**config.mk**
```make
export PLATFORM = asap7
export DESIGN_NAME = regfile_wb_arbiter
export DESIGN_NICKNAME = d
export VERILOG_FILES = /design/src/rtl/regfile_wb_arbiter_pkg.sv /design/src/rtl/regfile_wb_arbiter_wb_scoreboard.sv /design/src/rtl/regfile_wb_arbiter.sv
export SDC_FILE = /design/constraint.sdc
export NUM_CORES = 1
export LEC_CHECK = 0
export BUFFER_PORTS_ARGS = -buffer_cell BUFx4_ASAP7_75t_R
export CORE_MARGIN = 3
export CORE_UTILIZATION = 40
export CORNER = WC
export CTS_CLUSTER_DIAMETER = 20
export CTS_CLUSTER_SIZE = 12
export DETAILED_ROUTE_END_ITERATION = 8
export PLACE_DENSITY = 0.67
export RECOVER_POWER = 50
export SYNTH_ARGS = -nofsm -noshare
export SYNTH_HDL_FRONTEND = slang
export SYNTH_SLANG_ARGS = --single-unit
```
**constraint.sdc**
```tcl
# times in ps, capacitances in fF
create_clock -name clk -period 539 [get_ports clk]
set_clock_uncertainty 20 [all_clocks]
set_input_delay 80.85 -clock clk [delete_from_list [all_inputs] [get_ports clk]]
set_output_delay 80.85 -clock clk [all_outputs]
set_load 0.5 [all_outputs]
```
**src/rtl/regfile_wb_arbiter_pkg.sv**
```systemverilog
// Shared definitions for the register-file writeback arbiter: index width, x0 and grant encodings.
package regfile_wb_arbiter_pkg;

    localparam int RegBus    = 32;
    localparam int RegNum    = 32;
    localparam int REG_IDX_W = 5;

    localparam logic [REG_IDX_W-1:0] REG_X0 = '0;

    typedef enum logic {
        GRANT_EXU = 1'b0,
        GRANT_LSU = 1'b1
    } grant_e;

endpackage

```
**src/rtl/regfile_wb_arbiter_wb_scoreboard.sv**
```systemverilog
// Per-register pending scoreboard: set on issue, cleared on the register-file write edge,
// plus the RAW/WAW hazard compare for the instruction presented for issue.
module regfile_wb_arbiter_wb_scoreboard
    import regfile_wb_arbiter_pkg::*;
#(
    parameter int NREG = 32
) (
    input  logic                 clk,
    input  logic                 rst,
    input  logic                 set_en_i,
    input  logic [REG_IDX_W-1:0] set_idx_i,
    input  logic                 clr_en_i,
    input  logic [REG_IDX_W-1:0] clr_idx_i,
    input  logic                 iss_valid_i,
    input  logic [REG_IDX_W-1:0] iss_rs1_i,
    input  logic [REG_IDX_W-1:0] iss_rs2_i,
    input  logic [REG_IDX_W-1:0] iss_rd_i,
    output logic                 hazard_o,
    output logic [NREG-1:0]      pending_o
);

    logic [NREG-1:0] pending_q;
    logic [NREG-1:0] pending_d;

    // Set is applied after clear so a same-cycle set/clear on one index leaves it pending.
    always_comb begin
        pending_d = pending_q;
        if (clr_en_i) pending_d[clr_idx_i] = 1'b0;
        if (set_en_i) pending_d[set_idx_i] = 1'b1;
        pending_d[0] = 1'b0;
    end

    always_ff @(posedge clk) begin
        if (rst) pending_q <= '0;
        else     pending_q <= pending_d;
    end

    // Bit 0 is never set, so x0 sources/destination can never raise a hazard.
    assign hazard_o  = iss_valid_i &
                       (pending_q[iss_rs1_i] | pending_q[iss_rs2_i] | pending_q[iss_rd_i]);
    assign pending_o = pending_q;

endmodule

```
**src/rtl/regfile_wb_arbiter.sv**
```systemverilog
// Round-robin EXU/LSU writeback arbiter owning the register-file write port,
// with a registered write stage and a pending scoreboard for issue stalls.
module regfile_wb_arbiter
    import regfile_wb_arbiter_pkg::*;
#(
    parameter int XLEN = 32,
    parameter int NREG = 32
) (
    input  logic                 clk,
    input  logic                 rst,
    input  logic                 exu_valid,
    output logic                 exu_ready,
    input  logic [REG_IDX_W-1:0] exu_rd,
    input  logic [XLEN-1:0]      exu_data,
    input  logic                 lsu_valid,
    output logic                 lsu_ready,
    input  logic [REG_IDX_W-1:0] lsu_rd,
    input  logic [XLEN-1:0]      lsu_data,
    input  logic                 iss_valid,
    input  logic [REG_IDX_W-1:0] iss_rs1,
    input  logic [REG_IDX_W-1:0] iss_rs2,
    input  logic [REG_IDX_W-1:0] iss_rd,
    input  logic                 iss_fire,
    output logic                 hazard,
    output logic                 rf_wen,
    output logic [REG_IDX_W-1:0] rf_rd,
    output logic [XLEN-1:0]      rf_wdata,
    output logic [NREG-1:0]      pending,
    output logic                 err_orphan
);

    // Handshake: a writeback transfers in any cycle where valid & ready. Ready is a pure
    // grant derived from both valids and last_grant; a requester holds rd/data while stalled.

    grant_e               last_grant_q, last_grant_d;
    logic                 rf_wen_q, rf_wen_d;
    logic [REG_IDX_W-1:0] rf_rd_q, rf_rd_d;
    logic [XLEN-1:0]      rf_wdata_q, rf_wdata_d;
    logic                 err_orphan_q, err_orphan_d;

    logic                 exu_gnt, lsu_gnt, any_gnt;
    logic [REG_IDX_W-1:0] gnt_rd;
    logic [XLEN-1:0]      gnt_data;
    logic [NREG-1:0]      pending_vec;

    // On a tie the source that did not win last time is granted.
    always_comb begin
        exu_gnt  = !rst && exu_valid && (!lsu_valid || last_grant_q == GRANT_LSU);
        lsu_gnt  = !rst && lsu_valid && (!exu_valid || last_grant_q == GRANT_EXU);
        any_gnt  = exu_gnt || lsu_gnt;
        gnt_rd   = lsu_gnt ? lsu_rd   : exu_rd;
        gnt_data = lsu_gnt ? lsu_data : exu_data;
    end

    always_comb begin
        last_grant_d = last_grant_q;
        rf_wen_d     = 1'b0;
        rf_rd_d      = rf_rd_q;
        rf_wdata_d   = rf_wdata_q;
        err_orphan_d = err_orphan_q;
        if (any_gnt) begin
            last_grant_d = lsu_gnt ? GRANT_LSU : GRANT_EXU;
            if (gnt_rd != REG_X0) begin
                rf_wen_d   = 1'b1;
                rf_rd_d    = gnt_rd;
                rf_wdata_d = gnt_data;
                if (!pending_vec[gnt_rd]) err_orphan_d = 1'b1;
            end
        end
    end

    always_ff @(posedge clk) begin
        if (rst) begin
            last_grant_q <= GRANT_EXU;
            rf_wen_q     <= 1'b0;
            rf_rd_q      <= '0;
            rf_wdata_q   <= '0;
            err_orphan_q <= 1'b0;
        end else begin
            last_grant_q <= last_grant_d;
            rf_wen_q     <= rf_wen_d;
            rf_rd_q      <= rf_rd_d;
            rf_wdata_q   <= rf_wdata_d;
            err_orphan_q <= err_orphan_d;
        end
    end

    // Pending clears on the same edge the register file captures the write.
    regfile_wb_arbiter_wb_scoreboard #(.NREG(NREG)) u_scoreboard (
        .clk        (clk),
        .rst        (rst),
        .set_en_i   (iss_fire && iss_rd != REG_X0),
        .set_idx_i  (iss_rd),
        .clr_en_i   (rf_wen_q),
        .clr_idx_i  (rf_rd_q),
        .iss_valid_i(iss_valid),
        .iss_rs1_i  (iss_rs1),
        .iss_rs2_i  (iss_rs2),
        .iss_rd_i   (iss_rd),
        .hazard_o   (hazard),
        .pending_o  (pending_vec)
    );

    assign exu_ready  = exu_gnt;
    assign lsu_ready  = lsu_gnt;
    assign rf_wen     = rf_wen_q;
    assign rf_rd      = rf_rd_q;
    assign rf_wdata   = rf_wdata_q;
    assign pending    = pending_vec;
    assign err_orphan = err_orphan_q;

endmodule

```
# Word-level counts from Yosys, hierarchy flattened
# Index checks and enable logic that the tools add are counted.
[classes] mux=18 addsub=0 div=0 bitwise_logic=9 n_eq_ne=0 mul=0 magnitude_cmp=7 n_reduce_logical=18 n_shift=0
[ops] op="two-way mux 32 bit" n=3
[ops] op="bitwise AND 32 bit" n=1
[ops] op="NOT 32 bit" n=1
[ops] op="OR 32 bit" n=1
[ops] op="< comparator 5 x 6 -> 1 bit, second input constant" n=5
[ops] op="binary-select mux 1 bit (select 5 bit)" n=4
[ops] op="demux 1 bit (select 5 bit)" n=2
[ops] op="greater-or-equal comparator 5 x 1 -> 1 bit, second input constant" n=2
[ops] op="nonzero test 5 bit" n=2
[ops] op="two-way mux 1 bit" n=8
[ops] op="logical AND 1 bit" n=7
[ops] op="two-way mux 5 bit" n=1
[ops] op="zero test 1 bit" n=3
[ops] op="logical OR 1 bit" n=3
[ops] op="NOT 1 bit" n=3
[ops] op="AND reduction 3 bit" n=1
[ops] op="OR 1 bit" n=2
[ops] op="AND reduction 2 bit" n=1
[ops] op="OR reduction 2 bit" n=1
[ops] op="bitwise AND 1 bit" n=1
[totals] out_inout_bits=74 mem_bits_ro=0 ramBits=0 mem_count=0 latchBits=0 regBits=72 word_cells=59

# Logic depth before layout (Yosys ltp)
# Gate-level depths: netlist (run 1).
[depth] depth_word=9 ltp_mapped=12 mapped_depth_nobuf=9

# Hierarchy
# Synthesis (run 1) repeated with hierarchy kept, for this count alone.
[unflattened] hier_cells=761 hier_area_um2=82.494
[by_module_without_submodules] mod="regfile_wb_arbiter" n_inst=1 area_per_inst_um2=43.769 cells_each=399
[by_module_without_submodules] mod="regfile_wb_arbiter_wb_scoreboard" n_inst=1 area_per_inst_um2=38.724 cells_each=362

# Worst setup path after synthesis (run 1)
# No wires, ideal clock.
[synth_timing] kind="register -> register" from="reg last_grant_q" to="reg rf_wdata_q[0] (netlist: rf_wdata[0])" slack_ps=-43.1 required_time_ps=491.4 setup_ps=27.6 path_stages_with_launch=13 t_arrival_ps=534.5 cell_sequence="DFFHQNx1 -> INVx1 -> AO211x2 -> INVx2 -> BUFx3 -> AND2x2 -> OR2x2 -> OR3x1 -> OAI21x1 -> BUFx2 -> OR2x2 -> OA211x2 -> BUFx2"
[synth_between] elab_chain_len=6 word_cells_on_any_way=10 cone_classes="mux (2); bitwise (1); reduce/logical (7)"
[synth_lines] item="start, declared" line_no="regfile_wb_arbiter.sv:35" source="grant_e last_grant_q, last_grant_d;"
[synth_lines] item="start signal, assigned" line_no="regfile_wb_arbiter.sv:80" source="last_grant_q <= last_grant_d;"
[synth_lines] item="NOT 1 bit" line_no="regfile_wb_arbiter.sv:49" source="lsu_gnt = !rst && lsu_valid && (!exu_valid || last_grant_q == GRANT_EXU);"
[synth_lines] item="logical OR 1 bit" line_no="regfile_wb_arbiter.sv:49"
[synth_lines] item="logical AND 1 bit" line_no="regfile_wb_arbiter.sv:49"
[synth_lines] item="two-way mux 5 bit" line_no="regfile_wb_arbiter.sv:51" source="gnt_rd = lsu_gnt ? lsu_rd : exu_rd;"
[synth_lines] item="nonzero test 5 bit" line_no="regfile_wb_arbiter.sv:63" source="if (gnt_rd != REG_X0) begin"
[synth_lines] item="AND reduction 2 bit (no line)"
[synth_lines] item="end signal, assigned" line_no="regfile_wb_arbiter.sv:83" source="rf_wdata_q <= rf_wdata_d;"
[synth_lines] item="end, declared" line_no="regfile_wb_arbiter.sv:38" source="logic [XLEN-1:0] rf_wdata_q, rf_wdata_d;"
# Parallel ways exist; a longest one is shown, timed or not.
# A chain may end at the register's enable or synchronous reset.

# Worst setup path in the final report (run 1)
[layout_timing] from="reg u_scoreboard.pending_q[27] (netlist: u_scoreboard.pending_o[27])" to="out hazard"
[layout_between] elab_chain_len=5 word_cells_on_any_way=9 cone_classes="mux (6); bitwise (3)"
[layout_lines] item="start, declared" line_no="regfile_wb_arbiter_wb_scoreboard.sv:22" source="logic [NREG-1:0] pending_q;"
[layout_lines] item="start signal, assigned" line_no="regfile_wb_arbiter_wb_scoreboard.sv:35" source="else pending_q <= pending_d;"
[layout_lines] item="binary-select mux 1 bit (select 5 bit)" line_no="regfile_wb_arbiter_wb_scoreboard.sv:40" source="(pending_q[iss_rs1_i] | pending_q[iss_rs2_i] | pending_q[iss_rd_i]);"
[layout_lines] item="two-way mux 1 bit (not written as such)" line_no="regfile_wb_arbiter_wb_scoreboard.sv:40"
[layout_lines] item="OR 1 bit" line_no="regfile_wb_arbiter_wb_scoreboard.sv:40"
[layout_lines] item="OR 1 bit *" line_no="regfile_wb_arbiter_wb_scoreboard.sv:40"
[layout_lines] item="bitwise AND 1 bit *" line_no="regfile_wb_arbiter_wb_scoreboard.sv:39" source="assign hazard_o = iss_valid_i &"
[layout_lines] item="end, declared" line_no="regfile_wb_arbiter.sv:24" source="output logic hazard,"
# Mark *: on every way between the ends. The rest lies on a longest branch, timed or not. The select of a mux whose other input is x is not followed.

==> results.json, run 1 <==
{
  "p_leak_nw": 1600,
  "placedCellCount": 1052,
  "maxSlewHeadroom_pct": 6.35,
  "h-tree-depth": 3,
  "required_ps": 438,
  "drt_iter0_drc": 248,
  "core_sq_um": 193,
  "num_rows": 51,
  "violations": "negative setup slack",
  "gr-usage-all-layers_pct": 7.80,
  "async_flop_share_pct": 0,
  "maxCapViolations": 0,
  "ys.warnings.count": 1,
  "clk_path_buf_depth": 2,
  "ys.flop_type": "DFFHQNx1",
  "reg2reg_from": "last_grant_q",
  "start_kind": "register",
  "slew_violations": 0,
  "via_count": 7702,
  "viasPerCell": 7.09,
  "worstSetupPathType": "register to primary output",
  "wl_per_cell_um": 2.52,
  "final_cell_area_sq_um": 109,
  "m2Wirelength_um": 927,
  "setup_ws_ps": -97.0,
  "power.density_mw_per_mm2": 3360,
  "cts_buffers": 9,
  "setup_viol": 34,
  "synth_area_per_cell_sq_um": 0.108,
  "grt_overflow": 0,
  "topRoutingLayerUsed": "M5",
  "n_antenna_cell": 0,
  "setup.worst_path.end": "hazard",
  "post-route-period-util_pct": 118,
  "nets": 1075,
  "cp-end-kind": "primary output",
  "whs_path_depth": 3,
  "wl_mm": 2.74,
  "crit_start": "u_scoreboard.pending_o[27]",
  "synth_nets": 830,
  "status": "complete, but fails checks",
  "drive_above_1_share_pct": 55.8,
  "wl_m3_mm": 1.18,
  "drc": 0,
  "pwr-share-clk_pct": 30.4,
  "die_h_um": 20.1,
  "synthCells": 735,
  "seq_power_share_pct": 36.6,
  "ys_ff_latch": 71,
  "antenna_left": 0,
  "cp_max_fo": 2,
  "area_growth_pct": 37.6,
  "ys_seq_area_share_pct": 26.1,
  "pre_cts_ws_ps": -83.8,
  "cts_tree": "done",
  "tightest_slew_ps": 300,
  "wl_m4_um": 402,
  "switchingPower_uw": 98.4,
  "io_pins": 169,
  "initial_core_util_pct": 41.0,
  "fmax_mhz": 1570,
  "io_buffers": 167,
  "p_comb_share_pct": 33.1,
  "synth_area_sq_um": 79.4,
  "setup_tns_ps": -479,
  "clkTransAtPathRegs_ps": 37,
  "fin_crit_ps": 636,
  "intPower_uw": 267,
  "ir_worst_vdd_uv": 1400,
  "root_buffer": "BUFx4",
  "place_area_sq_um": 104,
  "cp.arrival_ps": 535,
  "reg2reg_depth": 11,
  "hp-class": "primary input to register",
  "rsz0062_at_grt": "true",
  "r2r_setup_slack_ps": -19,
  "grt_max_degree": 35,
  "reg2reg_to": "rf_wdata[17]",
  "dp_hpwl_mm": 2.22,
  "grt_pass1_vias": 6828,
  "place.gp.congestion": 0.591,
  "fin_cells": 1087,
  "holdWs_ps": 19.7,
  "cts_sinks": 71,
  "ctsHoldBuffers": 0,
  "die_x_um": 20.1,
  "dieArea_sq_um": 403,
  "synthDistinctLibCells": 30,
  "swShare_pct": 26.8,
  "dr.pass1.iters": 4,
  "grt_pass1_wl_mm": 3.94,
  "fillers": 1091,
  "hold_viol_final": 0,
  "clock_latency_ps": 94
}
## through the flow
step / power, mW / utilization (%)
floorplan: 0.215 / -
global placement: 0.253 / 53.7
detailed placement: 0.253 / 53.7
CTS: 0.364 / 55.6
global route: 0.377 / 56.5
finish: 0.367 / 56.5
## per-layer routing
layer | vias up | GRT usage, %
M1 | 2976 | -
M2 | 4011 | 15.7
M3 | 586 | 14.1
M4 | 129 | 4.17
M5 | 0 | 4.39
M6 | 0 | 0
M7 | - | 0
## layout by cell type (no fill, tap or decap), drive strengths merged
| cell type | n |
|---|---|
| NAND2 | 50 |
| OR3 | 32 |
| OR2 | 35 |
| OAI22 | 3 |
| INV | 94 |
| OA21 | 39 |
| NOR2 | 40 |
| OA211 | 85 |
| AO21 | 83 |
| OR5 | 1 |
| AO31 | 1 |
| AND4 | 1 |
| AO221 | 6 |
| AOI21 | 7 |
| DFFHQN | 71 |
| BUF | 325 |
| AND3 | 26 |
| OAI21 | 5 |
| OR4 | 8 |
| AO32 | 2 |
| AO211 | 1 |
| OA31 | 1 |
| AND2 | 55 |
| TIELO | 1 |
| AOI22 | 3 |
| AOI221 | 4 |
| AO22 | 6 |
## cells by family (layout without fill, tap and decap cells)
group | Yosys count | in the layout | share of synthesized area [%]
AND/OR/NAND/NOR | 248 | 248 | 27.5
AO/OA/AOI/OAI | 246 | 246 | 33.8
buffers and inverters | 169 | 419 | 12.5
flip-flops | 71 | 71 | 26.1
other | 1 | 1 | 0.0551
## Yosys cell counts, types with 2 or more instances
library cell	n	share of area (%)
AOI21x1	7	1.0
OAI21x1	5	0.73
OAI22x1	3	0.55
OR3x1	32	3.5
AND3x1	26	2.9
AO21x1	83	9.1
AOI221x1	4	1.0
AO32x1	2	0.29
NOR2x1	40	4.4
INVx1	90	5.0
AND2x2	55	6.1
BUFx2	63	5.8
NAND2x1	50	5.5
AO22x1	6	0.99
AO221x1	6	1.1
OR2x2	35	3.9
DFFHQNx1	71	26
BUFx3	13	1.4
AOI22x1	3	0.55
OA21x2	39	5.0
OR4x1	8	1.0
INVx2	2	0.15
OA211x2	85	12
## area by class of cell
type | count | area, sq um | area share [%]
clock buffer | 14 | 2.23 | 2.04
clock inverter | 2 | 0.146 | 0.133
inverter | 92 | 4.18 | 3.83
multi-input combinational | 494 | 49.0 | 44.8
sequential | 71 | 20.7 | 19.0
tap | 102 | 2.97 | 2.72
tie | 1 | 0.0437 | 0.0400
timing repair buffer | 311 | 30.0 | 27.4
## power by group through the flow
| stage | combinational, mW | clock (mW) | sequential (mW) |
|---|---|---|---|
| 2_1_floorplan | 0.0764 | 0 | 0.139 |
| 3_3_place_gp | 0.114 | 0 | 0.139 |
| 3_5_place_dp | 0.114 | 0 | 0.139 |
| 4_1_cts | 0.118 | 0.112 | 0.134 |
| 5_1_grt | 0.127 | 0.116 | 0.135 |
| 6_report | 0.122 | 0.112 | 0.134 |
## sequential cells by signal, indices dropped and copies added (netlist names)
register	flops
err_orphan	1
last_grant_q	1
rf_rd	5
rf_wdata	32
rf_wen	1
u_scoreboard.pending_o	31
## how the worst min path moves through the flow
stage / endpoint / from / slack [ps]
6_report: u_scoreboard.pending_o[1] / iss_rd[3] / 20
5_1_grt: u_scoreboard.pending_o[2] / iss_rd[3] / 14
4_1_cts: u_scoreboard.pending_o[1] / iss_rd[3] / 16
3_5_place_dp: err_orphan / err_orphan / 83
3_3_place_gp: err_orphan / err_orphan / 81
2_1_floorplan: err_orphan / err_orphan / 77
## worst max-delay path: stages (launching register included)
cell and delay [ps]:
DFFHQNx1 89, NAND2x1 17, OA211x2 52, OR3x1 47, OA211x2 57, AO21x1 34, AO32x1 44, OR3x1 44
AND2x2 33, BUFx6f 24
## what timing repair did
item / CTS / global route
setup endpoints to repair: 36 / 39
cloned: 3 / 3
pin swaps: 13 / 12
gates resized for setup: 22 / 22
setup buffers: 7 / 8
Note: power is estimated with default switching activity, not from simulation.
==> run 2: changes to the inputs <==
RECOVER_POWER = 100   (was 50)
==> run 2 against run 1 <==
Largest power group unchanged. Combinational power about the same. Sequential share of layout area hardly changed. Global-route usage is the same. Via count grew 0.31%. Die area is the same. Critical path depth is the same. The flow still finishes with violations (negative setup slack). Clock power about the same.
==> results.json, run 2 (synthesis results as in run 1) <==
{
  "clkTransAtPathRegs_ps": 37,
  "start_kind": "register",
  "critPathMaxStageDelay_ps": 89,
  "clock_latency_ps": 94,
  "mostFrequentLayoutCells": "175 x BUFx4, 111 x BUFx2, 88 x INVx1, 85 x OA211x2, 83 x AO21x1",
  "cts_buffers": 9,
  "maxCapViolations": 0,
  "swShare_pct": 26.8,
  "core_sq_um": 193,
  "grt_pass1_wl_mm": 3.94,
  "grt_pass1_vias": 6828,
  "layout_commonest_cell": "BUFx4",
  "setup_ws_ps": -97.6,
  "wl_per_cell_um": 2.52,
  "cts_tree": "done",
  "post-route-period-util_pct": 118,
  "gr-usage-all-layers_pct": 7.80,
  "status": "complete, but fails checks",
  "initial_core_util_pct": 41.0,
  "wl_m3_mm": 1.18,
  "cts_sinks": 71,
  "cp-end-kind": "primary output",
  "cpMaxStageDelayCell": "DFFHQNx1",
  "die_h_um": 20.1,
  "die_x_um": 20.1,
  "placedCellCount": 1052,
  "cp.arrival_ps": 536,
  "io_buffers": 167,
  "hold_viol_final": 0,
  "p_comb_share_pct": 33.1,
  "dieArea_sq_um": 403,
  "fmax_mhz": 1570,
  "hp-class": "primary input to register",
  "dp_hpwl_mm": 2.22,
  "rsz0062_at_grt": "true",
  "n_antenna_cell": 0,
  "setup_viol": 34,
  "maxSlewHeadroom_pct": 6.35,
  "drt_iter0_drc": 253,
  "pwr-share-clk_pct": 30.4,
  "place.gp.congestion": 0.591,
  "power.density_mw_per_mm2": 3360,
  "tightest_slew_ps": 300,
  "p_total_uw": 367,
  "ir_worst_vdd_uv": 1400,
  "p_leak_nw": 1600,
  "wl_m4_um": 400,
  "h-tree-depth": 3,
  "largest_reg_flops": 32,
  "root_buffer": "BUFx4",
  "drc": 0,
  "grt_max_degree": 35,
  "holdWs_ps": 19.7,
  "io_pins": 169,
  "wl_mm": 2.74,
  "num_rows": 51,
  "r2r_setup_slack_ps": -19,
  "cp_max_fo": 2,
  "via_count": 7726,
  "fin_crit_ps": 637,
  "path_cells": "NAND2x1 -> OA211x2 -> OR3x1 -> OA211x2 -> AO21x1 -> AO32x1 -> OR3x1 -> AND2x2 -> BUFx6f",
  "dr.pass1.iters": 4,
  "antenna_left": 0,
  "grt_overflow": 0,
  "setup_tns_ps": -480,
  "required_ps": 438,
  "switchingPower_uw": 98.4,
  "worstSetupPathType": "register to primary output",
  "viasPerCell": 7.11,
  "violations": "negative setup slack",
  "clk_path_buf_depth": 2,
  "slew_violations": 0,
  "pre_cts_ws_ps": -83.8,
  "seq_power_share_pct": 36.6,
  "m2Wirelength_um": 927,
  "area_growth_pct": 37.6,
  "nets": 1075,
  "fin_cells": 1087,
  "intPower_uw": 267,
  "drive_above_1_share_pct": 55.8
}
## run 2: changes by cell type in the layout (fill, tap and decap cells not counted)
cell	change
BUFx2	+2
BUFx3	-2
## run 2: final timing paths
kind | start | endpoint | cells after the start
setup / recovery | u_scoreboard.pending_o[27] | hazard | 9
hold / removal | iss_rd[3] | u_scoreboard.pending_o[1] | 3
setup reg to reg | last_grant_q | rf_wdata[17] | 11
hold reg to reg | err_orphan | err_orphan | 2
## run 2: power groups by stage
| stage | Sequential, mW | Combinational [mW] | Clock [mW] |
|---|---|---|---|
| after global routing | 0.135 | 0.127 | 0.116 |
| after global placement | 0.139 | 0.114 | 0 |
| final | 0.134 | 0.121 | 0.112 |
| after floorplan | 0.139 | 0.0764 | 0 |
| after detailed placement | 0.139 | 0.114 | 0 |
| after CTS | 0.134 | 0.118 | 0.112 |
## run 2: cell type report
type / instances / area, sq um
Clock buffer: 14 / 2.23
Clock inverter: 2 / 0.146
Fill cell: 1092 / 84.1
Inverter: 92 / 4.18
Multi-Input combinational cell: 494 / 49.0
Sequential cell: 71 / 20.7
Tap cell: 102 / 2.97
Tie cell: 1 / 0.0437
Timing Repair Buffer: 311 / 29.9
## run 2: metal layers
| metal | GRT usage [%] | part of all wire, % |
|---|---|---|
| M7 | 0 | 0 |
| M3 | 14.1 | 43 |
| M2 | 15.7 | 34 |
| M4 | 4.17 | 15 |
| M6 | 0 | 0 |
| M5 | 4.39 | 8.5 |
## run 2: critical path, delay by kind of cell, from the launching register on
family | cells | cell delay, ps
simple gates | 4 | 141
flops | 1 | 89
compound gates | 4 | 187
buf+inv | 1 | 24
## run 2: through the flow
step / area (sq um) / utilization [%]
4_1_cts: 107 / 55.6
5_1_grt: 109 / 56.5
3_3_place_gp: 104 / 53.7
6_report: 109 / 56.5
3_5_place_dp: 104 / 53.7
2_1_floorplan: 80.0 / -
## run 2: timing repair
action / CTS / global route
pin swaps: 13 / 12
gates cloned: 3 / 3
gates resized for setup: 22 / 22
setup endpoints to repair: 36 / 39
hold buffers: 0 / 0
setup buffers: 7 / 8
